Note: the PDK is modified. The flow below ran on IHP SG13G2 with a modified .lib file, in which the cells' delays, pin capacitances and power were randomly rescaled. The results are therefore not those of the original IHP SG13G2. The other PDK files (.lef, .gds, wire RC) are unchanged.

**src/rtl/muldiv_seq_pkg.sv**
```systemverilog
`default_nettype none
// ----------------------------------------------------------------------------
// muldiv_seq_pkg : operation codes, FSM encoding and iteration count
// Revision: 1.0
// ----------------------------------------------------------------------------
package muldiv_seq_pkg;

  localparam logic [1:0] C_MD_MULT  = 2'd0;
  localparam logic [1:0] C_MD_MULTU = 2'd1;
  localparam logic [1:0] C_MD_DIV   = 2'd2;
  localparam logic [1:0] C_MD_DIVU  = 2'd3;

  typedef enum logic [1:0] {
    ST_IDLE = 2'd0,
    ST_MUL  = 2'd1,
    ST_DIV  = 2'd2,
    ST_DONE = 2'd3
  } state_e;

  localparam int unsigned ITER_COUNT  = 32;
  localparam logic [5:0]  C_LAST_ITER = 6'(ITER_COUNT - 1);

  function automatic logic [31:0] abs32(input logic [31:0] v, input logic is_signed);
    return (is_signed && v[31]) ? (~v + 32'd1) : v;
  endfunction

endpackage
`default_nettype wire

```
**src/rtl/muldiv_seq_if.sv**
```systemverilog
`default_nettype none
// ----------------------------------------------------------------------------
// muldiv_seq_if : pipeline-side request/result bundle of the HI/LO unit
// Revision: 1.0
// ----------------------------------------------------------------------------
interface muldiv_seq_if;
  logic        in_start;
  logic [1:0]  in_md_op;
  logic [31:0] in_a;
  logic [31:0] in_b;
  logic        in_hilo_read;
  logic        in_cancel;
  logic        out_busy;
  logic        out_stall;
  logic [31:0] out_hi_data;
  logic [31:0] out_lo_data;
  logic        out_hi_wena;
  logic        out_lo_wena;

  modport master (
    output in_start, in_md_op, in_a, in_b, in_hilo_read, in_cancel,
    input  out_busy, out_stall, out_hi_data, out_lo_data, out_hi_wena, out_lo_wena
  );

  modport slave (
    input  in_start, in_md_op, in_a, in_b, in_hilo_read, in_cancel,
    output out_busy, out_stall, out_hi_data, out_lo_data, out_hi_wena, out_lo_wena
  );
endinterface
`default_nettype wire

```
**src/rtl/muldiv_seq_step.sv**
```systemverilog
`default_nettype none
// ----------------------------------------------------------------------------
// muldiv_step : one shift-add (multiply) or restoring-subtract (divide) step
// Revision: 1.0
// ----------------------------------------------------------------------------
module muldiv_step (
  input  logic        is_div_i,
  input  logic [31:0] hi_i,
  input  logic [31:0] lo_i,
  input  logic [31:0] opnd_i,
  output logic [31:0] hi_o,
  output logic [31:0] lo_o
);

  logic [32:0] w_sum;
  logic [32:0] w_shift;
  logic [31:0] w_rem;
  logic        w_fits;

  always_comb begin
    w_sum   = {1'b0, hi_i} + (lo_i[0] ? {1'b0, opnd_i} : 33'd0);
    w_shift = {hi_i, lo_i[31]};
    w_fits  = (w_shift >= {1'b0, opnd_i});
    // Remainder is always below the divisor, so the low 32 bits are exact.
    w_rem   = w_shift[31:0] - opnd_i;
    if (is_div_i) begin
      hi_o = w_fits ? w_rem : w_shift[31:0];
      lo_o = {lo_i[30:0], w_fits};
    end else begin
      hi_o = w_sum[32:1];
      lo_o = {w_sum[0], lo_i[31:1]};
    end
  end

endmodule
`default_nettype wire

```
**src/rtl/muldiv_seq.sv**
```systemverilog
`default_nettype none
// ----------------------------------------------------------------------------
// muldiv_seq : 32-iteration sequential MULT/MULTU/DIV/DIVU unit with HI/LO writeback
// Revision: 1.0
// ----------------------------------------------------------------------------
module muldiv_seq
  import muldiv_seq_pkg::*;
(
  input  logic         in_clk,
  input  logic         in_rst,
  muldiv_seq_if.slave  bus
);

  state_e      state_q, state_d;
  logic [5:0]  cnt_q, cnt_d;
  logic [1:0]  op_q, op_d;
  logic [31:0] a_q, a_d, b_q, b_d, opnd_q, opnd_d;
  logic [31:0] hi_q, hi_d, lo_q, lo_d;
  logic [31:0] res_hi_q, res_hi_d, res_lo_q, res_lo_d;

  logic        w_accept, w_in_mul, w_in_signed, w_signed;
  logic        w_neg_res, w_neg_rem, w_last, w_is_div, w_busy;
  logic [31:0] w_mag_a, w_mag_b, w_step_hi, w_step_lo;
  logic [63:0] w_prod;

  assign w_accept    = (state_q == ST_IDLE) & bus.in_start & ~bus.in_cancel;
  assign w_in_mul    = (bus.in_md_op == C_MD_MULT) | (bus.in_md_op == C_MD_MULTU);
  assign w_in_signed = (bus.in_md_op == C_MD_MULT) | (bus.in_md_op == C_MD_DIV);
  assign w_mag_a     = abs32(bus.in_a, w_in_signed);
  assign w_mag_b     = abs32(bus.in_b, w_in_signed);
  assign w_signed    = (op_q == C_MD_MULT) | (op_q == C_MD_DIV);
  assign w_neg_res   = w_signed & (a_q[31] ^ b_q[31]);
  assign w_neg_rem   = w_signed & a_q[31];
  assign w_last      = (cnt_q == C_LAST_ITER);
  assign w_is_div    = (state_q == ST_DIV);
  assign w_prod      = {w_step_hi, w_step_lo};

  muldiv_step u_step (
    .is_div_i (w_is_div),
    .hi_i     (hi_q),
    .lo_i     (lo_q),
    .opnd_i   (opnd_q),
    .hi_o     (w_step_hi),
    .lo_o     (w_step_lo)
  );

  always_ff @(posedge in_clk or posedge in_rst) begin
    if (in_rst) state_q <= ST_IDLE;
    else        state_q <= state_d;
  end

  always_comb begin
    state_d = state_q;
    case (state_q)
      ST_IDLE: if (w_accept) state_d = w_in_mul ? ST_MUL : ST_DIV;
      ST_MUL, ST_DIV: begin
        if (bus.in_cancel)  state_d = ST_IDLE;
        else if (w_last)    state_d = ST_DONE;
      end
      ST_DONE: state_d = ST_IDLE;
      default: state_d = ST_IDLE;
    endcase
  end

  always_comb begin
    bus.out_busy    = w_busy;
    bus.out_stall   = w_busy & (bus.in_start | bus.in_hilo_read);
    bus.out_hi_wena = (state_q == ST_DONE) & ~bus.in_cancel;
    bus.out_lo_wena = (state_q == ST_DONE) & ~bus.in_cancel;
    bus.out_hi_data = res_hi_q;
    bus.out_lo_data = res_lo_q;
  end

  assign w_busy = (state_q != ST_IDLE);

  // Datapath: operands are held as magnitudes; signs are restored on the final step.
  always_comb begin
    cnt_d    = cnt_q;
    op_d     = op_q;
    a_d      = a_q;
    b_d      = b_q;
    opnd_d   = opnd_q;
    hi_d     = hi_q;
    lo_d     = lo_q;
    res_hi_d = res_hi_q;
    res_lo_d = res_lo_q;
    if (w_accept) begin
      cnt_d  = 6'd0;
      op_d   = bus.in_md_op;
      a_d    = bus.in_a;
      b_d    = bus.in_b;
      hi_d   = 32'd0;
      lo_d   = w_in_mul ? w_mag_b : w_mag_a;
      opnd_d = w_in_mul ? w_mag_a : w_mag_b;
    end else if ((state_q == ST_MUL) || (state_q == ST_DIV)) begin
      cnt_d = cnt_q + 6'd1;
      hi_d  = w_step_hi;
      lo_d  = w_step_lo;
      if (w_last && !bus.in_cancel) begin
        if (state_q == ST_MUL) begin
          {res_hi_d, res_lo_d} = w_neg_res ? (~w_prod + 64'd1) : w_prod;
        end else if (b_q == 32'd0) begin
          res_hi_d = a_q;
          res_lo_d = 32'hFFFF_FFFF;
        end else if (w_signed && (a_q == 32'h8000_0000) && (b_q == 32'hFFFF_FFFF)) begin
          res_hi_d = 32'd0;
          res_lo_d = 32'h8000_0000;
        end else begin
          res_lo_d = w_neg_res ? (~w_step_lo + 32'd1) : w_step_lo;
          res_hi_d = w_neg_rem ? (~w_step_hi + 32'd1) : w_step_hi;
        end
      end
    end
  end

  always_ff @(posedge in_clk or posedge in_rst) begin
    if (in_rst) begin
      cnt_q    <= 6'd0;
      op_q     <= 2'd0;
      a_q      <= 32'd0;
      b_q      <= 32'd0;
      opnd_q   <= 32'd0;
      hi_q     <= 32'd0;
      lo_q     <= 32'd0;
      res_hi_q <= 32'd0;
      res_lo_q <= 32'd0;
    end else begin
      cnt_q    <= cnt_d;
      op_q     <= op_d;
      a_q      <= a_d;
      b_q      <= b_d;
      opnd_q   <= opnd_d;
      hi_q     <= hi_d;
      lo_q     <= lo_d;
      res_hi_q <= res_hi_d;
      res_lo_q <= res_lo_d;
    end
  end

endmodule
`default_nettype wire

```
**src/flat_wrapper.sv**
```systemverilog
// flat-port wrapper written by rule: the top's interface ports become plain ports
module muldiv_seq_flat import muldiv_seq_pkg::*;
  (in_clk, in_rst, bus_in_start, bus_in_md_op, bus_in_a, bus_in_b, bus_in_hilo_read, bus_in_cancel, bus_out_busy, bus_out_stall, bus_out_hi_data, bus_out_lo_data, bus_out_hi_wena, bus_out_lo_wena);
  muldiv_seq_if bus_i ();
  input  logic in_clk;
  input  logic in_rst;
  input wire logic [$bits(bus_i.in_start)-1:0] bus_in_start;
  input wire logic [$bits(bus_i.in_md_op)-1:0] bus_in_md_op;
  input wire logic [$bits(bus_i.in_a)-1:0] bus_in_a;
  input wire logic [$bits(bus_i.in_b)-1:0] bus_in_b;
  input wire logic [$bits(bus_i.in_hilo_read)-1:0] bus_in_hilo_read;
  input wire logic [$bits(bus_i.in_cancel)-1:0] bus_in_cancel;
  output wire logic [$bits(bus_i.out_busy)-1:0] bus_out_busy;
  output wire logic [$bits(bus_i.out_stall)-1:0] bus_out_stall;
  output wire logic [$bits(bus_i.out_hi_data)-1:0] bus_out_hi_data;
  output wire logic [$bits(bus_i.out_lo_data)-1:0] bus_out_lo_data;
  output wire logic [$bits(bus_i.out_hi_wena)-1:0] bus_out_hi_wena;
  output wire logic [$bits(bus_i.out_lo_wena)-1:0] bus_out_lo_wena;
  assign bus_i.in_start = bus_in_start;
  assign bus_i.in_md_op = bus_in_md_op;
  assign bus_i.in_a = bus_in_a;
  assign bus_i.in_b = bus_in_b;
  assign bus_i.in_hilo_read = bus_in_hilo_read;
  assign bus_i.in_cancel = bus_in_cancel;
  assign bus_out_busy = bus_i.out_busy;
  assign bus_out_stall = bus_i.out_stall;
  assign bus_out_hi_data = bus_i.out_hi_data;
  assign bus_out_lo_data = bus_i.out_lo_data;
  assign bus_out_hi_wena = bus_i.out_hi_wena;
  assign bus_out_lo_wena = bus_i.out_lo_wena;
  muldiv_seq u_core (.in_clk(in_clk), .in_rst(in_rst), .bus(bus_i));
endmodule
```
**config.mk**
```make
export PLATFORM = ihp-sg13g2
export DESIGN_NAME = muldiv_seq_flat
export DESIGN_NICKNAME = d
export VERILOG_FILES = /design/src/rtl/muldiv_seq_pkg.sv /design/src/rtl/muldiv_seq_if.sv /design/src/rtl/muldiv_seq_step.sv /design/src/rtl/muldiv_seq.sv /design/src/flat_wrapper.sv
export SDC_FILE = /design/constraint.sdc
export NUM_CORES = 1
export LEC_CHECK = 0
export BUFFER_PORTS_ARGS = -buffer_cell sg13g2_buf_4
export CAP_MARGIN = 20
export CORE_UTILIZATION = 50
export CTS_BUF_LIST = sg13g2_buf_4 sg13g2_buf_8 sg13g2_buf_16
export CTS_CLUSTER_SIZE = 7
export DETAILED_ROUTE_END_ITERATION = 16
export HOLD_SLACK_MARGIN = 0.08
export LIB_FILES = /design/modified/sg13g2_stdcell_typ_1p20V_25C.lib
export PLACE_DENSITY_LB_ADDON = 0.3
export SYNTH_ARGS = -nofsm -noshare
export SYNTH_HDL_FRONTEND = slang
export SYNTH_HIERARCHICAL = 1
export SYNTH_SLANG_ARGS = --single-unit
```
**constraint.sdc**
```tcl
create_clock -name in_clk -period 13.7 [get_ports in_clk]
set_input_delay 2.055 -clock in_clk [delete_from_list [all_inputs] [get_ports in_clk]]
set_output_delay 2.055 -clock in_clk [all_outputs]
set_load 0.005 [all_outputs]
```
**ihp-sg13g2_excerpts/config.mk**
```make
# Excerpt of ihp-sg13g2/config.mk
# A value set with ?= is a default, which the design's own settings replace.
export DONT_USE_CELLS += \
sg13g2_lgcp_1 \
sg13g2_sighold \
sg13g2_slgcp_1 \
sg13g2_dfrbp_2
export IO_PLACER_V ?= Metal2
export IO_PLACER_H ?= Metal3
export MIN_ROUTING_LAYER    ?= Metal2
export MAX_ROUTING_LAYER    ?= Metal5
```
**ihp-sg13g2_excerpts/tech.lef**
```lef
# Excerpt of ihp-sg13g2/lef/sg13g2_tech.lef
LAYER Metal1
  TYPE ROUTING ;
  DIRECTION HORIZONTAL ;
  PITCH 0.42 ;
  WIDTH 0.16 ;
END Metal1
LAYER Metal2
  TYPE ROUTING ;
  DIRECTION VERTICAL ;
  PITCH 0.48 ;
  WIDTH 0.20 ;
END Metal2
LAYER Metal3
  TYPE ROUTING ;
  DIRECTION HORIZONTAL ;
  PITCH 0.42 ;
  WIDTH 0.20 ;
END Metal3
LAYER Metal4
  TYPE ROUTING ;
  DIRECTION VERTICAL ;
  PITCH 0.48 ;
  WIDTH 0.20 ;
END Metal4
LAYER Metal5
  TYPE ROUTING ;
  DIRECTION HORIZONTAL ;
  PITCH 0.42 ;
  WIDTH 0.20 ;
END Metal5
# Excerpt of ihp-sg13g2/lef/sg13g2_stdcell.lef
SITE CoreSite
  CLASS CORE ;
  SIZE 0.48 BY 3.78 ;
END CoreSite
```
**ihp-sg13g2_excerpts/setRC.tcl**
```tcl
# Excerpt of ihp-sg13g2/setRC.tcl
# kohm/um and pF/um, for estimates until the routed wires are extracted.
set_layer_rc -layer Metal2 -resistance 2.53519E-03 -capacitance 1.69121E-04
set_layer_rc -layer Metal3 -resistance 1.54329E-03 -capacitance 1.82832E-04
set_layer_rc -layer Metal4 -resistance 6.31424E-04 -capacitance 1.66454E-04
set_layer_rc -layer Metal5 -resistance 6.84051E-04 -capacitance 8.57431E-05
set_wire_rc -signal -resistance 2.07259E-03 -capacitance 1.73072E-04
set_wire_rc -clock -resistance 2.48603E-03 -capacitance 1.44812E-04
```
**ihp-sg13g2_excerpts/modified/cells.lib**
```liberty
/* modified .lib: these are not the original PDK's values */
/* Excerpt of the modified library that the flow read. Cells: for some kinds of gate, the type with
   the most total area after synthesis of the first run. Some cells of the worst setup path after
   layout of the first run are included. Delay tables are given for some arcs of that path, cut to
   the rows and columns near its slews and loads. Where several tables fit an arc's edges, the
   slowest sets its delay; tables that set no delay on this path are left out. The other tables are
   samples, cut to their first index points. Everything else is left out. */
/* /design/modified/sg13g2_stdcell_typ_1p20V_25C.lib (modified) */
library (sg13g2_stdcell_typ_1p20V_25C) {
  delay_model : table_lookup;
  capacitive_load_unit (1,pf);
  leakage_power_unit : "1pW";
  time_unit : "1ns";
  voltage_unit : "1V";
  input_threshold_pct_fall : 50;
  input_threshold_pct_rise : 50;
  nom_voltage : 1.2;
  output_threshold_pct_fall : 50;
  output_threshold_pct_rise : 50;
  slew_lower_threshold_pct_fall : 20;
  slew_lower_threshold_pct_rise : 20;
  slew_upper_threshold_pct_fall : 80;
  slew_upper_threshold_pct_rise : 80;
  power_lut_template (POWER_7x7ds1) {
    variable_1 : input_transition_time;
    variable_2 : total_output_net_capacitance;
  }
  lu_table_template (TIMING_DELAY_7x7ds1) {
    variable_1 : input_net_transition;
    variable_2 : total_output_net_capacitance;
  }
  power_lut_template (passive_POWER_7x1ds1) {
    variable_1 : input_transition_time;
  }
  cell (sg13g2_a21oi_1) {
    area : 9.072;
    cell_leakage_power : 96.1607;
    pin (Y) {
      direction : "output";
      function : "!((A1*A2)+B1)";
    }
    pin (A1) {
      direction : "input";
      capacitance : 0.00337559;
    }
    pin (A2) {
      direction : "input";
      capacitance : 0.00341543;
    }
    pin (B1) {
      direction : "input";
      capacitance : 0.00322368;
    }
  }
  cell (sg13g2_a22oi_1) {
    area : 10.8486;
    pin (Y) {
      direction : "output";
      function : "!((A1*A2)+(B1*B2))";
      timing () {
        related_pin : "B2";
        timing_sense : negative_unate;
        timing_type : combinational;
        when : "(A1 * !A2)";
        cell_fall (TIMING_DELAY_7x7ds1) {
          index_1 ("0.0186, 0.0966, 0.174");
          index_2 ("0.001, 0.0234");
          values ( \
            "0.0349487, 0.129793", \
            "0.0604488, 0.172123", \
            "0.0749206, 0.208592" \
          );
        }
      }
    }
    pin (A1) {
      direction : "input";
      capacitance : 0.00347604;
    }
    pin (A2) {
      direction : "input";
      capacitance : 0.00346717;
    }
    pin (B1) {
      direction : "input";
      capacitance : 0.00340241;
    }
    pin (B2) {
      direction : "input";
      capacitance : 0.00337724;
    }
  }
  cell (sg13g2_and2_1) {
    area : 9.072;
    cell_leakage_power : 169.26;
    pin (X) {
      direction : "output";
      function : "(A*B)";
      timing () {
        related_pin : "A";
        timing_sense : positive_unate;
        timing_type : combinational;
        cell_rise (TIMING_DELAY_7x7ds1) {
          index_1 ("0.0186, 0.0966, 0.174");
          index_2 ("0.001, 0.0234, 0.039");
          values ( \
            "0.0662975, 0.135082, 0.178785", \
            "0.0984872, 0.168245, 0.211872", \
            "0.119611, 0.190195, 0.234048" \
          );
        }
      }
    }
    pin (A) {
      direction : "input";
      capacitance : 0.0029748;
    }
    pin (B) {
      direction : "input";
      capacitance : 0.00296726;
    }
  }
  cell (sg13g2_buf_1) {
    area : 7.2576;
    cell_leakage_power : 132.38;
    pin (X) {
      direction : "output";
      function : "A";
      timing () {
        related_pin : "A";
        timing_sense : positive_unate;
        timing_type : combinational;
        cell_rise (TIMING_DELAY_7x7ds1) {
          index_1 ("0.0966, 0.174, 0.3294, 0.6408, 1.263");
          index_2 ("0.039, 0.0648");
          values ( \
            "0.165872, 0.227633", \
            "0.184335, 0.2462", \
            "0.21172, 0.273305", \
            "0.251221, 0.312728", \
            "0.308055, 0.369071" \
          );
        }
      }
    }
    pin (A) {
      direction : "input";
      capacitance : 0.00208232;
    }
  }
  cell (sg13g2_dfrbpq_1) {
    area : 48.9888;
    cell_leakage_power : 581.988;
    pin (Q) {
      direction : "output";
      function : "IQ";
      timing () {
        related_pin : "CLK";
        timing_sense : non_unate;
        timing_type : rising_edge;
        cell_rise (TIMING_DELAY_7x7ds1) {
          index_1 ("0.0186, 0.0966");
          index_2 ("0.0234, 0.039, 0.0648");
          values ( \
            "0.210478, 0.251628, 0.319905", \
            "0.246717, 0.287977, 0.355914" \
          );
        }
      }
    }
    pin (CLK) {
      direction : "input";
      capacitance : 0.00254811;
      internal_power () {
        rise_power (passive_POWER_7x1ds1) {
          index_1 ("0.0186, 0.0966");
          values ( \
            "0.00872697, 0.0084218" \
          );
        }
      }
    }
    pin (D) {
      direction : "input";
      capacitance : 0.00130605;
    }
    pin (RESET_B) {
      direction : "input";
      capacitance : 0.00467973;
    }
    ff (IQ,IQN) {
      clear : "RESET_B'";
      clocked_on : "CLK";
      next_state : "D";
    }
  }
  cell (sg13g2_inv_1) {
    area : 5.4432;
    cell_leakage_power : 61.7431;
    pin (Y) {
      direction : "output";
      function : "!(A)";
      timing () {
        related_pin : "A";
        timing_sense : negative_unate;
        timing_type : combinational;
        cell_rise (TIMING_DELAY_7x7ds1) {
          index_1 ("0.0186, 0.0966, 0.174");
          index_2 ("0.001, 0.0234, 0.039");
          values ( \
            "0.0339318, 0.14008, 0.211426", \
            "0.0657251, 0.210175, 0.284364", \
            "0.0816078, 0.265699, 0.348541" \
          );
        }
      }
    }
    pin (A) {
      direction : "input";
      capacitance : 0.00298215;
    }
  }
  cell (sg13g2_mux2_1) {
    area : 18.144;
    cell_leakage_power : 182.291;
    pin (X) {
      direction : "output";
      function : "(!S*A0)+(S*A1)";
      timing () {
        related_pin : "A0";
        timing_sense : positive_unate;
        timing_type : combinational;
        cell_rise (TIMING_DELAY_7x7ds1) {
          index_1 ("0.0186, 0.0966, 0.174");
          index_2 ("0.001, 0.0234");
          values ( \
            "0.104979, 0.198819", \
            "0.152169, 0.246451", \
            "0.184282, 0.27975" \
          );
        }
      }
    }
    pin (A0) {
      direction : "input";
      capacitance : 0.00211322;
    }
    pin (A1) {
      direction : "input";
      capacitance : 0.0021923;
    }
    pin (S) {
      direction : "input";
      capacitance : 0.00383824;
    }
  }
  cell (sg13g2_nand2_1) {
    area : 7.2576;
    cell_leakage_power : 66.6214;
    pin (Y) {
      direction : "output";
      function : "!(A*B)";
    }
    pin (A) {
      direction : "input";
      capacitance : 0.00236646;
    }
    pin (B) {
      direction : "input";
      capacitance : 0.00244206;
    }
  }
  cell (sg13g2_nand4_1) {
    area : 10.8864;
    pin (Y) {
      direction : "output";
      function : "!(A*B*C*D)";
      timing () {
        related_pin : "D";
        timing_sense : negative_unate;
        timing_type : combinational;
        cell_fall (TIMING_DELAY_7x7ds1) {
          index_1 ("0.174, 0.3294");
          index_2 ("0.001, 0.0234, 0.039");
          values ( \
            "0.122705, 0.304033, 0.423777", \
            "0.147915, 0.343395, 0.46615" \
          );
        }
      }
    }
    pin (A) {
      direction : "input";
      capacitance : 0.00235424;
    }
    pin (B) {
      direction : "input";
      capacitance : 0.00246848;
    }
    pin (C) {
      direction : "input";
      capacitance : 0.00248384;
    }
    pin (D) {
      direction : "input";
      capacitance : 0.00245946;
    }
  }
  cell (sg13g2_nor2_1) {
    area : 7.2576;
    cell_leakage_power : 128.531;
    pin (Y) {
      direction : "output";
      function : "!(A+B)";
    }
    pin (A) {
      direction : "input";
      capacitance : 0.00258458;
    }
    pin (B) {
      direction : "input";
      capacitance : 0.0024812;
    }
  }
  cell (sg13g2_nor4_1) {
    area : 10.8864;
    pin (Y) {
      direction : "output";
      function : "!(A+B+C+D)";
      timing () {
        related_pin : "C";
        timing_sense : negative_unate;
        timing_type : combinational;
        cell_rise (TIMING_DELAY_7x7ds1) {
          index_1 ("0.0966, 0.174, 0.3294, 0.6408");
          index_2 ("0.001, 0.0234, 0.039");
          values ( \
            "0.127644, 0.409906, 0.603051", \
            "0.145474, 0.435611, 0.628906", \
            "0.171426, 0.487455, 0.682668", \
            "0.206339, 0.581067, 0.787935" \
          );
        }
      }
    }
    pin (A) {
      direction : "input";
      capacitance : 0.00253874;
    }
    pin (B) {
      direction : "input";
      capacitance : 0.00255255;
    }
    pin (C) {
      direction : "input";
      capacitance : 0.00252648;
    }
    pin (D) {
      direction : "input";
      capacitance : 0.0024077;
    }
  }
  cell (sg13g2_o21ai_1) {
    area : 9.072;
    cell_leakage_power : 167.165;
    pin (Y) {
      direction : "output";
      function : "!((A1+A2)*B1)";
      timing () {
        related_pin : "A1";
        timing_sense : negative_unate;
        timing_type : combinational;
        cell_rise (TIMING_DELAY_7x7ds1) {
          index_1 ("0.0186, 0.0966");
          index_2 ("0.0234, 0.039, 0.0648, 0.108");
          values ( \
            "0.368985, 0.546124, 0.83823, 1.32786", \
            "0.422453, 0.600059, 0.892577, 1.38184" \
          );
        }
      }
      internal_power () {
        related_pin : "B1";
        rise_power (POWER_7x7ds1) {
          index_1 ("0.0186, 0.0966, 0.174");
          index_2 ("0.001, 0.0234, 0.039");
          values ( \
            "0.00136365, 0.00177718, 0.00177104", \
            "0.00124016, 0.00158713, 0.0016185", \
            "0.00135955, 0.00147065, 0.00158044" \
          );
        }
      }
    }
    pin (A1) {
      direction : "input";
      capacitance : 0.0032704;
    }
    pin (A2) {
      direction : "input";
      capacitance : 0.00324038;
    }
    pin (B1) {
      direction : "input";
      capacitance : 0.00311334;
    }
  }
  cell (sg13g2_or2_1) {
    area : 9.072;
    cell_leakage_power : 173.491;
    pin (X) {
      direction : "output";
      function : "(A+B)";
    }
    pin (A) {
      direction : "input";
      capacitance : 0.00209844;
    }
    pin (B) {
      direction : "input";
      capacitance : 0.00195255;
    }
  }
  cell (sg13g2_or3_1) {
    area : 12.7008;
    pin (X) {
      direction : "output";
      function : "(A+B+C)";
      timing () {
        related_pin : "B";
        timing_sense : positive_unate;
        timing_type : combinational;
        cell_rise (TIMING_DELAY_7x7ds1) {
          index_1 ("0.0186, 0.0966, 0.174");
          index_2 ("0.001, 0.0234");
          values ( \
            "0.0891939, 0.18526", \
            "0.145217, 0.242181", \
            "0.182197, 0.281004" \
          );
        }
      }
    }
    pin (A) {
      direction : "input";
      capacitance : 0.0022051;
    }
    pin (B) {
      direction : "input";
      capacitance : 0.00214849;
    }
    pin (C) {
      direction : "input";
      capacitance : 0.00204262;
    }
  }
  cell (sg13g2_xnor2_1) {
    area : 14.5152;
    cell_leakage_power : 153.866;
    pin (Y) {
      direction : "output";
      function : "!(A^B)";
      internal_power () {
        related_pin : "B";
        rise_power (POWER_7x7ds1) {
          index_1 ("0.0186, 0.0966, 0.174");
          index_2 ("0.001, 0.0234, 0.039");
          values ( \
            "0.00405688, 0.00404002, 0.00394798", \
            "0.00388491, 0.00396531, 0.00394577", \
            "0.00388776, 0.00397242, 0.00394438" \
          );
        }
      }
    }
    pin (A) {
      direction : "input";
      capacitance : 0.00511583;
    }
    pin (B) {
      direction : "input";
      capacitance : 0.00463036;
    }
  }
  cell (sg13g2_xor2_1) {
    area : 14.5152;
    pin (X) {
      direction : "output";
      function : "(A^B)";
      timing () {
        related_pin : "B";
        timing_sense : positive_unate;
        timing_type : combinational;
        when : "!A";
        cell_fall (TIMING_DELAY_7x7ds1) {
          index_1 ("0.0186, 0.0966, 0.174");
          index_2 ("0.001, 0.0234");
          values ( \
            "0.132782, 0.232677", \
            "0.183972, 0.286236", \
            "0.21883, 0.323667" \
          );
        }
      }
    }
    pin (A) {
      direction : "input";
      capacitance : 0.0052282;
    }
    pin (B) {
      direction : "input";
      capacitance : 0.00467341;
    }
  }
}
```
Results with the modified .lib:
# --- The excerpt's cells in the synthesized netlist of the first run ---
synth_cell_usage:
  columns: ["lib_cell", "count", "area_um2"]
  rows:
  - ["dfrbpq_1", 233, 11414.4]
  - ["xnor2_1", 182, 2641.8]
  - ["o21ai_1", 230, 2086.6]
  - ["mux2_1", 108, 1959.6]
  - ["nand2_1", 249, 1807.1]
  - ["a21oi_1", 191, 1732.8]
  - ["a22oi_1", 152, 1649.0]
  - ["buf_1", 214, 1553.1]
  - ["nor2_1", 190, 1378.9]
  - ["xor2_1", 89, 1291.9]
  - ["inv_1", 171, 930.8]
  - ["nor4_1", 54, 587.9]
  - ["nand4_1", 35, 381.0]
  - ["and2_1", 32, 290.3]
  - ["or2_1", 30, 272.2]
  - ["or3_1", 15, 190.5]
  - ["other types (22)", 373, 4109.6]
  - ["all cells", 2548, 34277.3]

# --- Cell delays on the worst setup path of the routed design of the first run ---
# Extracted parasitics: loads include the wires, and delays are computed at the effective capacitance, not at the whole load.
layout_path_start:
  kind: "reg2reg"
  launch_clk_at_ns: 0.2476
layout_path_arcs:
  columns: ["lib_cell", "pins", "edges", "input_wire_delay_ns", "input_slew_ns", "fanout", "output_load_pF", "arc_delay_ns"]
  rows:
  - ["dfrbpq_1", "CLK -> Q", "rise -> rise", 0.0000, 0.0197, 6, 0.0463, 0.2704]
  - ["xor2_1", "A -> X", "rise -> fall", 0.0020, 0.1829, 2, 0.0088, 0.2212]
  - ["nor4_1", "C -> Y", "fall -> rise", 0.0001, 0.1398, 1, 0.0084, 0.2322]
  - ["nand4_1", "D -> Y", "rise -> fall", 0.0001, 0.2132, 1, 0.0101, 0.2044]
  - ["nor4_1", "D -> Y", "fall -> rise", 0.0002, 0.1488, 1, 0.0138, 0.2799]
  - ["o21ai_1", "B1 -> Y", "rise -> fall", 0.0003, 0.3014, 1, 0.0152, 0.2965]
  - ["nand4_1", "A -> Y", "fall -> rise", 0.0005, 0.2468, 4, 0.0227, 0.1835]
  - ["or3_1", "B -> X", "rise -> rise", 0.0008, 0.1471, 2, 0.0103, 0.2102]
  - ["a22oi_1", "A1 -> Y", "rise -> fall", 0.0001, 0.0780, 1, 0.0054, 0.0898]
  - ["o21ai_1", "A1 -> Y", "fall -> rise", 0.0001, 0.0823, 6, 0.0411, 0.6128]
  - ["buf_1", "A -> X", "rise -> rise", 0.0001, 0.6992, 8, 0.0457, 0.2721]
  - ["buf_1", "A -> X", "rise -> rise", 0.0005, 0.1664, 8, 0.0407, 0.1858]
  - ["nand2_1", "A -> Y", "rise -> fall", 0.0003, 0.1474, 1, 0.0058, 0.0858]
  - ["xnor2_1", "B -> Y", "fall -> fall", 0.0000, 0.0626, 1, 0.0036, 0.1651]
  - ["nand2_1", "B -> Y", "fall -> rise", 0.0000, 0.0832, 1, 0.0044, 0.0578]
  - ["o21ai_1", "B1 -> Y", "rise -> fall", 0.0000, 0.0443, 8, 0.0474, 0.3916]
  - ["nor4_2", "D -> Y", "fall -> rise", 0.0004, 0.4846, 5, 0.0207, 0.3148]
  - ["nand4_1", "B -> Y", "rise -> fall", 0.0002, 0.2905, 3, 0.0136, 0.2502]
  - ["nor4_1", "C -> Y", "fall -> rise", 0.0001, 0.1991, 2, 0.0128, 0.3044]
  - ["nor2_1", "B -> Y", "rise -> fall", 0.0002, 0.2868, 1, 0.0067, 0.1018]
  - ["xor2_1", "B -> X", "fall -> fall", 0.0001, 0.0741, 1, 0.0041, 0.1834]
  - ["a221oi_1", "B2 -> Y", "fall -> rise", 0.0000, 0.1114, 1, 0.0045, 0.1738]
  - ["a22oi_1", "B2 -> Y", "rise -> fall", 0.0000, 0.1294, 1, 0.0031, 0.0779]
layout_capture:
  arrival_ns: 5.4191
  t_required_ns: 13.8324
  slack_ns: 8.4133

Results with the modified .lib:
==> results.md, run 1 <==
Floorplan:
- The floorplan core area is 0.0671 mm².
- After floorplanning, the core was divided into 68 placement rows.
- In this run the horizontal extent of the chip is 297 µm.
- The starting utilization of the core area is 0.511.
- In this run the count of I/O pins placed on the die edge is 139.
- The design received a total of 0 well taps at floorplan.
- The die boundary height is 297 µm.
- The floorplan step defined a die boundary enclosing 0.0881 mm².

STA:
- Setup repair after global routing left no endpoint under its margin.
- Once routing completed, OpenROAD measured the worst setup slack at 8.41 ns.
- Summed over all failing endpoints, the final setup total negative slack is 0 ns.
- The number of pins exceeding their max-slew limit in the final report is 0.
- The total setup violations reported at the end of the flow is 0.
- Static timing analysis puts the maximum clock frequency at 189 MHz.
- For the finished layout, the period the worst path requires is 5.29 ns.
- The final clock skew is 0.0137 ns.
- The worst-case hold slack is 0.282 ns.
- At the pin with the least slew margin, the transition time is 0.909 ns.
- The max-fanout violation count is 0.
- The final hold violation count is 0.
- In the finished design, the share of the clock period the worst path needs comes to 0.386.
- The worst pin sits at a relative slew slack of 0.637.

Placement:
- After detailed placement, the total cell area comes to 0.0363 mm².
- The weighted congestion reported at the end of routability-driven placement is 0.557.
- After detailed placement, the design holds a cell count of 2701.
- The post-placement setup slack is 8.54 ns.
- Port buffering added 138 buffers.
- The detailed placement HPWL is 75.7 mm.

Detailed routing:
- The residual antenna-violating net count after detailed routing is 0.
- Summing over every cut layer, the via total after detailed routing is 19879.
- The pre-antenna-repair detailed-routing pass consisted of 5 iterations.
- The routed length per placed instance is 33.6 µm.
- Using the TritonRoute via totals, the vias-per-cell ratio works out to 7.23.
- Wire segments on Metal3 add up to 41.8 mm in the final route.
- In the routed design, unresolved DRC markers number 0.
- The first routing iteration left 2072 violations.
- The routed length on Metal2 is 42.7 mm.
- Summed over all nets, wire length on Metal4 after detailed routing comes to 7.66 mm.
- The total wire length is 92.4 mm.

GRT:
- The global-route Metal4 utilization is 0.0109.
- The Metal3 capacity usage during global routing is 0.215.
- Metal2 is the most crowded layer.
- The Metal2 capacity usage during global routing is 0.323.
- The overall global routing resource usage is 0.134.
- The number of global-route vias before repair is 18840.
- Entering global routing, the biggest net connects 9 pins.
- Global routing finished with a remaining overflow of 0.
- The initial antenna violation count is 1.
- The first global-routing pass estimated 139 mm of wire.

Cells and area:
- The sequential cells in the finished layout cover a total of 0.0114 mm².
- The antenna cell count is 0.
- The post-layout instance area is 0.0383 mm².
- Compared with the post-synthesis result, the final layout area differs by 11.8%.
- The post-route non-filler standard cell count is 2751.
- The multi-input combinational cell area is 0.0201 mm².
- In the final layout, the share of cells above drive strength 1 is 0.0756.
- Measured on the finished design, the core utilization comes to 0.571.
- At the end of the flow, the number of nets in the layout was 2817.
- The filler cell count in the final layout is 3685.

Logic synthesis:
- The number of different library cells used by synthesis comes to 38.
- The share of synthesized area in the top cell type comes to 0.333.
- Averaged over all synthesized cells, the footprint is 13.5 µm².
- The most instantiated flip-flop cell in the synthesis netlist is sg13g2_dfrbpq_1.
- After synthesis the netlist holds a flip-flop and latch count of 233.
- By area the synthesized netlist is led by sg13g2_dfrbpq_1 33%, sg13g2_xnor2_1 7.7%, sg13g2_o21ai_1 6.1%, sg13g2_mux2_1 5.7%, sg13g2_nand2_1 5.3%.
- The count of yosys warnings during synthesis is 5.
- The post-synthesis instance area is 0.0343 mm².
- The gate count after technology mapping is 2548.
- The largest area contributor in the netlist is sg13g2_dfrbpq_1.
- The share of the yosys chip area belonging to registers is 0.333.
- sg13g2_nand2_1 is the most common cell in the netlist.
- The net count after synthesis is 2619.
- In the synthesized netlist, the cells that appear most often are 249 x sg13g2_nand2_1, 233 x sg13g2_dfrbpq_1, 230 x sg13g2_o21ai_1.

Worst setup path:
- The worst setup path is launched from a flip-flop.
- STA classifies the critical path endpoint as a flip-flop.
- At the worst endpoint, the arrival time is 5.42 ns.
- The largest fanout of any net on the critical path is 8.
- For the worst setup path, the data required time is 13.83 ns.
- The worst setup path is of the reg2reg kind.

CTS:
- In this run, post-CTS hold repair placed 0 buffers.
- The setup fix buffers added after clock tree synthesis is 0.
- The number of buffers inserted during clock tree synthesis is 43.
- The TritonCTS clock tree is done.
- The root buffer selected by CTS is sg13g2_buf_8.
- The clock latency reported for the late side of the worst-skew pair is 0.26 ns.
- After clock tree synthesis, the clock-pin slew on the worst setup and hold paths is 0.02 ns.
- In this run, post-CTS repair resized a total of 0 instances.
- The clock drives 233 sinks.
- The number of buffers on the longest clock path is 3.
- In this run the number of H-tree levels came out at 3.

Power and ir drop:
- Total power for the finished layout comes to 2.78 mW.
- The leakage power of the design is 2710 nW.
- The maximum VDD drop is 1520 µV.
- The total power divided by cell area is 72.4 mW/mm².

Run status:
- The run finished with clean final reports.

Flow run:
- The max-cap violation count is 0.

Min path:
- The tightest min-delay check is of the reg2reg type.
==> layout by cell type, fill, tap and decap left out <==
cell type and count:
sg13g2_and2_1 32, sg13g2_a21o_1 24, sg13g2_a22oi_1 152, sg13g2_a21oi_1 191, sg13g2_nor3_1 71, sg13g2_or4_1 7
sg13g2_xor2_1 89, sg13g2_nor4_1 54, sg13g2_nand3b_1 10, sg13g2_inv_1 171, sg13g2_inv_2 1, sg13g2_buf_8 9
sg13g2_buf_1 255, sg13g2_a221oi_1 53, sg13g2_and4_2 1, sg13g2_nor2b_1 34, sg13g2_nor4_2 9, sg13g2_inv_4 2
sg13g2_nand2_1 249, sg13g2_nand2b_1 58, sg13g2_nor3_2 2, sg13g2_nand4_1 35, sg13g2_nor2_1 190, sg13g2_nand2_2 2
sg13g2_and3_2 2, sg13g2_dfrbpq_1 233, sg13g2_buf_4 138, sg13g2_nand3_1 56, sg13g2_and3_1 8, sg13g2_buf_16 40
sg13g2_nand2b_2 2, sg13g2_o21ai_1 230, sg13g2_mux2_1 108, sg13g2_xnor2_1 182, sg13g2_or3_1 15, sg13g2_and4_1 6
sg13g2_or2_1 30
==> power breakdown <==
part	switching, mW	internal (mW)
Clock	0.217	0.382
Sequential	0.123	0.876
Combinational	0.805	0.369
Total	1.15	1.63
==> layer usage <==
layer	share of wire	up-vias
Metal5	0.0021	-
Metal4	0.083	16
Metal3	0.45	1053
Metal2	0.46	9453
Metal1	-	9357
==> final cells by class <==
type,count,area share
inverters,173,0.0248
repair buffers,393,0.101
clock inverters,1,0.000284
multi-input cells,1902,0.524
flip-flops and latches,233,0.298
clock buffers,49,0.0529
==> logic make-up (layout without fill, tap and decap cells) <==
family,Yosys count,after routing,synth area share
DFF,233,233,0.333
muxes,108,108,0.0572
xor gates and xnor gates,271,271,0.115
and+or+nand+nor,873,873,0.223
buffers and inverters,413,616,0.0815
AOI/OAI and AO/OA,650,650,0.191
==> critical path, cell delays in order, from the launching register on <==
cell and delay (ns):
sg13g2_dfrbpq_1 0.27, sg13g2_xor2_1 0.22, sg13g2_nor4_1 0.23, sg13g2_nand4_1 0.20, sg13g2_nor4_1 0.28, sg13g2_o21ai_1 0.30, sg13g2_nand4_1 0.18, sg13g2_or3_1 0.21
sg13g2_a22oi_1 0.09, sg13g2_o21ai_1 0.61, sg13g2_buf_1 0.27, sg13g2_buf_1 0.19, sg13g2_nand2_1 0.09, sg13g2_xnor2_1 0.17, sg13g2_nand2_1 0.06, sg13g2_o21ai_1 0.39
sg13g2_nor4_2 0.31, sg13g2_nand4_1 0.25, sg13g2_nor4_1 0.30, sg13g2_nor2_1 0.10, sg13g2_xor2_1 0.18, sg13g2_a221oi_1 0.17, sg13g2_a22oi_1 0.08
==> state kept, by name (all words and copies together), names as in the netlist <==
name                    flops
u_core/a_q                 32
u_core/state_q              2
u_core/opnd_q              32
u_core/cnt_q                6
u_core/bus.out_hi_data     32
u_core/bus.out_lo_data     32
u_core/op_q                 1
u_core/lo_q                32
u_core/b_q                 32
u_core/hi_q                32
==> worst paths after layout <==
| check | from | to | slack (ns) | cells past startpoint |
|---|---|---|---|---|
| max in group asynchronous | in_rst | u_core/b_q[6] | 10.10 | 9 |
| min reg2reg | u_core/cnt_q[1] | u_core/cnt_q[1] | 0.28 | 2 |
| max reg2reg | u_core/opnd_q[17] | u_core/bus.out_hi_data[30] | 8.41 | 22 |
| min | u_core/cnt_q[1] | u_core/cnt_q[1] | 0.28 | 2 |
| min in group asynchronous | in_rst | u_core/bus.out_lo_data[29] | 2.26 | 2 |
| max | u_core/opnd_q[17] | u_core/bus.out_hi_data[30] | 8.41 | 22 |
(Power assumes the default switching activity.)
==> run 2, diff against run 1 <==
Clock period 13.7 ns to 4.35 ns, I/O delays scaled along.
Results with the modified .lib:
==> run 2 against run 1 <==
Effect of this change: worst hold slack got worse by 0.0058 ns; critical path depth increased by 1; first-iteration DRC count shrank 8.8%; critical path type unchanged; clock-buffer cell count unchanged; clock power grew to 3.1 times the previous value; sequential share of layout area shrank 0.44 points; wire length down 0.18%; clock skew fell by 0.0036 ns; die area did not move; maximum frequency up 26%; largest cell class unchanged.
==> results.md, run 2 (synthesis results as in run 1) <==
Run status:
- The run finished with clean final reports.

CTS:
- TritonCTS built the clock tree.
- The CTS clock-pin slew for the worst setup and hold paths was 0.02 ns (about the same).
- In this run the clock root is driven by a sg13g2_buf_8.
- The number of buffers on the longest clock path came to 3 (unchanged).
- The clock latency reported for the late side of the worst-skew pair is 0.26 ns (about the same).
- The total clock sinks is 233 (unchanged).
- The number of buffers inserted during clock tree synthesis is 43 (unchanged).
- The cts-stage hold buffer count came to 0 (unchanged).
- The H-tree depth reported by CTS is 3 (unchanged).

Floorplan:
- The die span in x is 297 µm (unchanged).
- The number of tap cells added at floorplan is 0 (unchanged).
- The floorplan core area is 0.0671 mm² (unchanged).
- The area of the die was 0.0881 mm² (unchanged).
- The starting utilization of the core area is 0.511 (unchanged).
- The I/O pin count came to 139 (unchanged).
- The die boundary height came to 297 µm (unchanged).
- The number of placement rows came to 68 (unchanged).

Detailed routing:
- The routed length per placed instance is 32.7 µm (-2.6%).
- The number of remaining DRC errors is 0 (unchanged).
- The total wire length is 92.2 mm (-0.18%).
- The number of vias per cell after detailed routing came to 7.09 (-1.8%).
- The routed length on Metal2 is 43.0 mm (+0.66%).
- The wire length on Metal4 is 7.80 mm (+1.8%).
- The routed wire length on Metal3 came to 41.2 mm (-1.4%).
- The number of violations reported at the end of detailed-routing iteration 0 came to 1889 (-8.8%).
- The via count is 19998 (+0.60%).
- The detailed-router iteration count before antenna repair is 5 (unchanged).
- The residual antenna-violating net count after detailed routing is 0 (unchanged).

STA:
- The total setup violations reported at the end of the flow is 0 (unchanged).
- The number of pins exceeding their max-slew limit in the final report is 0 (unchanged).
- The final worst slack is 0.169 ns (-8.24 ns).
- The maximum frequency from static timing analysis is 239 MHz (+26%).
- The max-fanout violation count came to 0 (unchanged).
- The post-layout minimum cycle time came to 4.18 ns (-1.11 ns).
- The final clock skew is 0.0101 ns (-0.00365 ns).
- The final hold violation count is 0 (unchanged).
- The worst max-slew margin expressed relative to the limit is 0.637 (-0.000703).
- The transition at the pin with the smallest max-transition slack is 0.911 ns (+0.00176 ns).
- The worst-case hold slack is 0.277 ns (-0.00581 ns).
- The sum of negative setup slack is 0 ns (unchanged).
- The post-route clock period utilization is 0.961 (+0.575).

Placement:
- The cell area reported after detailed placement is 0.0368 mm² (+1.3%).
- The weighted congestion reported at the end of routability-driven placement is 0.563 (+1.0%).
- The post-placement setup slack is 0.108 ns (-8.44 ns).
- The detailed placement HPWL is 75.6 mm (-0.11%).
- The cell total after placement is 2761 (+2.2%).
- The total of buffers placed on input and output ports is 138 (unchanged).

Worst setup path:
- STA classifies the critical path startpoint as a flip-flop.
- The required time at the worst-slack endpoint was 4.48 ns (-9.35 ns).
- The critical path arrival is 4.31 ns (-1.11 ns).
- The worst setup path is captured at a flip-flop.
- The largest fanout of any net on the critical path is 7 (-1).
- The critical path in this run is classified as reg2reg.
- The slack of the worst reg-to-reg path is 0.17 ns (-8.24 ns).
- The worst reg-to-reg path cell count is 23 (+4.5%).

GRT:
- The global-route wire length before repair came to 138 mm (-0.21%).
- The initial antenna violation count is 0 (-1).
- The largest net degree at the start of global routing is 9 (unchanged).
- The overall global routing resource usage came to 0.133 (-0.00106).
- The sum of overflow across all layers after global routing is 0 (unchanged).
- The number of global-route vias before repair was 19053 (+1.1%).

Power and ir drop:
- The leakage power of the design is 2670 nW (-1.5%).
- The total power divided by cell area was 228 mW/mm² (+210%).
- The maximum VDD drop came to 6220 µV (+310%).
- The net switching share of the total power came to 0.412 (-0.000723).
- The cell-internal power is 5.21 mW (+220%).
- The switching component of the power was 3.65 mW (+220%).
- The sequential power share is 0.357 (-0.003).
- The proportion of power drawn by combinational gates is 0.429 (+0.006).
- The proportion of power drawn by the clock network is 0.213 (-0.004).

Cells and area:
- The layout cell share with drive strength beyond 1 is 0.0816 (+0.00598).
- The antenna cell count is 0 (unchanged).
- The library cell used most frequently in the layout, excluding fill and tap cells, is sg13g2_buf_1.
- From synthesis to final layout, the design area changed by 13.5%.
- The post-route non-filler standard cell count is 2819 (+2.5%).
- The post-layout instance area is 0.0389 mm² (+1.5%).
- The net total in the final layout is 2885 (+2.4%).
- In the layout the commonest cells are 306 x sg13g2_buf_1, 249 x sg13g2_nand2_1, 233 x sg13g2_dfrbpq_1.

Min path:
- In this run the worst hold path is classified as reg2reg.
- The hold-critical path depth is 2 (unchanged).

Flow run:
- The max-cap violation count is 0 (unchanged).
run 2: cell count changes in the layout (fill, tap and decap cells not counted), sizes merged:
cell,change
buf,+68
run 2: layout make-up:
class | count | area (µm²)
timing repair buffer | 461 | 4390
clock buffer | 49 | 2030
sequential | 233 | 11400
inverter | 173 | 951
fill | 3663 | 28200
multi-input combinational | 1902 | 20100
clock inverter | 1 | 10.9
run 2: critical path, stage by stage, from the launching register on:
cell and delay (ns):
sg13g2_dfrbpq_1 0.27, sg13g2_nor2b_1 0.13, sg13g2_o21ai_1 0.32, sg13g2_o21ai_1 0.21, sg13g2_buf_2 0.11, sg13g2_o21ai_1 0.22, sg13g2_nand4_1 0.18, sg13g2_or3_1 0.29
sg13g2_a22oi_1 0.12, sg13g2_o21ai_1 0.12, sg13g2_buf_1 0.09, sg13g2_buf_2 0.10, sg13g2_buf_4 0.09, sg13g2_nand2_2 0.03, sg13g2_xnor2_1 0.14, sg13g2_o21ai_1 0.18
sg13g2_nor4_1 0.25, sg13g2_buf_1 0.12, sg13g2_and3_1 0.18, sg13g2_nand3_1 0.20, sg13g2_o21ai_1 0.25, sg13g2_xnor2_1 0.19, sg13g2_a221oi_1 0.19, sg13g2_a22oi_1 0.08
run 2: path summary, 6_finish.rpt:
check | endpoint | startpoint
setup / recovery | u_core/bus.out_hi_data[16] | u_core/opnd_q[8]
hold / removal | u_core/cnt_q[1] | u_core/cnt_q[1]
setup reg to reg | u_core/bus.out_hi_data[16] | u_core/opnd_q[8]
hold reg to reg | u_core/cnt_q[1] | u_core/cnt_q[1]
max in group asynchronous | u_core/hi_q[4] | in_rst
min in group asynchronous | u_core/a_q[26] | in_rst
run 2: what timing repair did:
action / 4_1_cts / 5_1_grt
resized for setup: 0 / 5
setup buffers: 0 / 8
endpoints found under the setup margin: 0 / 29
run 2: per-layer routing:
layer | GRT usage | part of all wire | vias to the layer above
Metal1 | - | - | 9509
Metal2 | 0.322 | 0.47 | 9441
Metal3 | 0.211 | 0.45 | 1021
Metal4 | 0.0130 | 0.085 | 27
Metal5 | 0 | 0.0024 | -
run 2: power by group through the flow:
stage	Clock (mW)	Combinational (mW)	Sequential, mW
after floorplan	0	2.69	2.93
after global placement	0	3.55	3.15
after detailed placement	0	3.63	3.16
after CTS	1.88	3.67	3.15
after global routing	1.97	4.18	3.21
final	1.89	3.81	3.17
run 2: through the flow:
stage	util	total power [mW]
floorplan	-	5.62
global placement	0.548	6.70
detailed placement	0.548	6.79
CTS	0.578	8.69
global route	0.580	9.35
finish	0.580	8.86
==> run 3, diff against run 2 <==
--- a/config.mk
+++ b/config.mk
@@ -10,3 +10,3 @@
 export CORE_UTILIZATION = 50
-export CTS_BUF_LIST = sg13g2_buf_4 sg13g2_buf_8 sg13g2_buf_16
+export CTS_BUF_LIST = sg13g2_buf_2
 export CTS_CLUSTER_SIZE = 7
==> constraint.sdc (replaced) <==
create_clock -name in_clk -period 4.35 [get_ports in_clk]
set_input_delay 0.435 -clock in_clk [delete_from_list [all_inputs] [get_ports in_clk]]
set_output_delay 0.435 -clock in_clk [all_outputs]
set_load 0.005 [all_outputs]
Results with the modified .lib:
==> run 3 against run 2 <==
Effect of this change: die area is the same; final area shrank 2.9%; non-clock buffer count grew 1; clock skew grew 0.034 ns; register-to-register slack gained 0.06 ns; clock power shrank 52%; final cell count grew 1.9%; maximum frequency grew 1.5%; largest cell class unchanged; critical path type unchanged; clock-buffer cell count grew 44; wire length shrank 0.17%; largest power group unchanged; critical endpoint is now u_core/bus.out_hi_data[14]; core utilization shrank 1.7 points; highest routed layer unchanged.
==> results.md, run 3 (synthesis results as in run 1) <==
Run status:
- The run finished with clean final reports.

Floorplan:
- The I/O pin count came to 139 (unchanged).
- The number of placement rows is 68 (unchanged).
- The die span in x was 297 µm (unchanged).
- The starting utilization of the core area was 0.511 (unchanged).
- The floorplan core area was 0.0671 mm² (unchanged).
- The number of tap cells added at floorplan is 0 (unchanged).
- The die boundary height is 297 µm (unchanged).
- The area of the die is 0.0881 mm² (unchanged).

Detailed routing:
- The number of vias per cell after detailed routing is 6.99 (-1.4%).
- The routed length on Metal2 is 43.2 mm (+0.64%).
- The routed length per placed instance was 32.0 µm (-2.0%).
- The routed wire length on Metal3 is 40.4 mm (-1.9%).
- The number of violations reported at the end of detailed-routing iteration 0 came to 1863 (-1.4%).
- The detailed-router iteration count before antenna repair is 5 (unchanged).
- The residual antenna-violating net count after detailed routing is 0 (unchanged).
- The total wire length came to 92.0 mm (-0.17%).
- The wire length on Metal4 is 7.75 mm (-0.64%).
- The via count is 20092 (+0.47%).
- The number of remaining DRC errors was 0 (unchanged).

Placement:
- The detailed placement HPWL came to 75.9 mm (+0.36%).
- The post-placement setup slack was 0.0360 ns (-0.0723 ns).
- The weighted congestion reported at the end of routability-driven placement is 0.560 (-0.50%).
- The total of buffers placed on input and output ports is 138 (unchanged).

Power and ir drop:
- The total power is 7.84 mW (-11%).
- The leakage power of the design came to 2710 nW (+1.3%).
- The maximum VDD drop came to 7950 µV (+28%).
- The total power divided by cell area is 208 mW/mm² (-8.9%).

Worst setup path:
- The largest fanout of any net on the critical path is 8 (+1).
- The category of cells accounting for the largest share of critical-path delay is compound AO/OA/AOI/OAI gates.
- The critical path arrival came to 4.40 ns (+0.09 ns).
- The worst setup path is launched from a flip-flop.
- The worst reg-to-reg path cell count is 23 (unchanged).
- Traced cell by cell, the critical path runs through nand2b_2 -> a221oi_1 -> o21ai_1 -> buf_2 -> and4_2 -> nor3_1 -> o21ai_1 -> o21ai_1 -> o21ai_1 -> xnor2_1 -> nand2_2 -> xnor2_1 -> o21ai_1 -> nor4_2 -> buf_1 -> nand3_1 -> buf_2 -> buf_1 -> nor3_1 -> nor2_1 -> xor2_1 -> a221oi_1 -> a22oi_1.
- The required time at the worst-slack endpoint is 4.63 ns (+0.15 ns).
- The critical register-to-register path startpoint is u_core/hi_q[0].
- The slack of the worst reg-to-reg path is 0.23 ns (+0.06 ns).
- The delay of the slowest critical-path stage is 0.27 ns (-0.05 ns).
- In this run the critical register-to-register path is captured at u_core/bus.out_hi_data[14].
- The combined buffer and inverter count along the critical path is 4 (-1).
- STA classifies the critical path endpoint as a flip-flop.
- The most critical setup path has its startpoint at u_core/hi_q[0].
- The slowest stage of the critical path is the sg13g2_o21ai_1 cell.
- The destination of the critical timing path is u_core/bus.out_hi_data[14].
- In this design, the critical path's most frequently occurring cell is sg13g2_o21ai_1.
- The number of cells on the critical path was 23 (unchanged).
- The category of the critical setup timing path is reg2reg.

Cells and area:
- The synthesis-to-finish area growth is 10.2%.
- The final core utilization came to 0.563 (-0.0167).
- In the layout the commonest cells are 309 x sg13g2_buf_1, 249 x sg13g2_nand2_1, 233 x sg13g2_dfrbpq_1.
- The net total in the final layout is 2907 (+0.76%).
- The antenna cell count came to 0 (unchanged).
- Leaving out fill and tap cells, the most frequent cell in the layout is sg13g2_buf_1.
- The filler cell count in the final layout is 3802 (+3.8%).
- The layout cell share with drive strength beyond 1 was 0.0978 (+0.0162).

CTS:
- The CTS clock-pin slew for the worst setup and hold paths came to 0.05 ns (+0.03 ns).
- The total clock sinks came to 233 (unchanged).
- The H-tree depth reported by CTS came to 3 (unchanged).
- The number of buffers inserted during clock tree synthesis came to 64 (+49%).
- The tree is rooted in a sg13g2_buf_2.
- The TritonCTS clock tree is done.
- The clock latency reported for the late side of the worst-skew pair is 0.41 ns (+0.15 ns).
- The number of buffers on the longest clock path is 3 (unchanged).

GRT:
- The sum of overflow across all layers after global routing is 0 (unchanged).
- The global-route wire length before repair came to 138 mm (-0.48%).
- The largest net degree at the start of global routing is 9 (unchanged).
- The initial antenna violation count was 0 (unchanged).
- The overall global routing resource usage is 0.133 (-0.000814).
- The number of global-route vias before repair is 19152 (+0.52%).

STA:
- The post-layout minimum cycle time was 4.12 ns (-0.0613 ns).
- The worst max-slew margin expressed relative to the limit was 0.770 (+0.133).
- Setup repair after global routing left no endpoint under its margin.
- The final hold violation count is 0 (unchanged).
- The transition at the pin with the smallest max-transition slack was 0.576 ns (-0.335 ns).
- The number of pins exceeding their max-slew limit in the final report is 0 (unchanged).
- The post-route clock period utilization is 0.947 (-0.0141).
- The total setup violations reported at the end of the flow is 0 (unchanged).
- The max-fanout violation count is 0 (unchanged).
- The sum of negative setup slack was 0 ns (unchanged).
- The final clock skew is 0.0440 ns (+0.0339 ns).
- The final worst slack is 0.230 ns (+0.0613 ns).
- The maximum frequency from static timing analysis came to 243 MHz (+1.5%).

Flow run:
- The max-cap violation count came to 0 (unchanged).

Min path:
- The min-delay analysis places its worst path in the category in2reg.
run 3: layout make-up:
cell class              count  area (µm²)  area share
clock buffers              93         844      0.0223
clock inverters            10        72.6     0.00192
inverters                 173         951      0.0252
multi-input cells        1902       20100       0.532
flip-flops and latches    233       11400       0.302
repair buffers            462        4390       0.116
run 3: worst min-delay path by stage:
| stage | start | to | slack (ns) | cells after the start |
|---|---|---|---|---|
| floorplan | u_core/cnt_q[1] | u_core/cnt_q[1] | 0.25 | 2 |
| global placement | u_core/cnt_q[1] | u_core/cnt_q[1] | 0.27 | 2 |
| detailed placement | u_core/cnt_q[1] | u_core/cnt_q[1] | 0.27 | 2 |
| CTS | bus_in_b[23] | u_core/b_q[23] | 0.22 | 3 |
| global route | bus_in_a[30] | u_core/a_q[30] | 0.17 | 3 |
| finish | bus_in_b[23] | u_core/b_q[23] | 0.22 | 3 |
run 3: power by group:
group          internal [mW]  switching (mW)  total, mW
sequential              2.74           0.396       3.14
combinational           1.25            2.56       3.81
clock                  0.342           0.556      0.900
total                   4.33            3.51       7.84
run 3: worst reg2reg max path: cells and delay by family (launching register included):
family	cells	stage delay, ns
AOI/OAI and AO/OA	8	1.60
xor gates and xnor gates	3	0.54
buffers and inverters	4	0.45
DFF	1	0.23
and+or+nand+nor	8	1.15
run 3: timing repair:
action,4_1_cts,5_1_grt
gates resized for setup,0,5
setup endpoints to repair,0,24
hold buffers,0,0
setup buffers,0,9
run 3: through the flow:
step,cell area [µm²],cells,hold WS (ns)
4_1_cts,37700,2864,0.221
3_5_place_dp,36800,2761,0.269
2_1_floorplan,34300,2548,0.252
5_1_grt,37800,2873,0.169
3_3_place_gp,36800,2761,0.271
6_report,37800,2873,0.224
run 3: routing by layer:
metal | track usage | vias up | share of wire
Metal1 | - | 9556 | -
Metal2 | 0.327 | 9443 | 0.47
Metal3 | 0.207 | 1051 | 0.44
Metal4 | 0.00629 | 42 | 0.084
Metal5 | 0.00229 | - | 0.0069
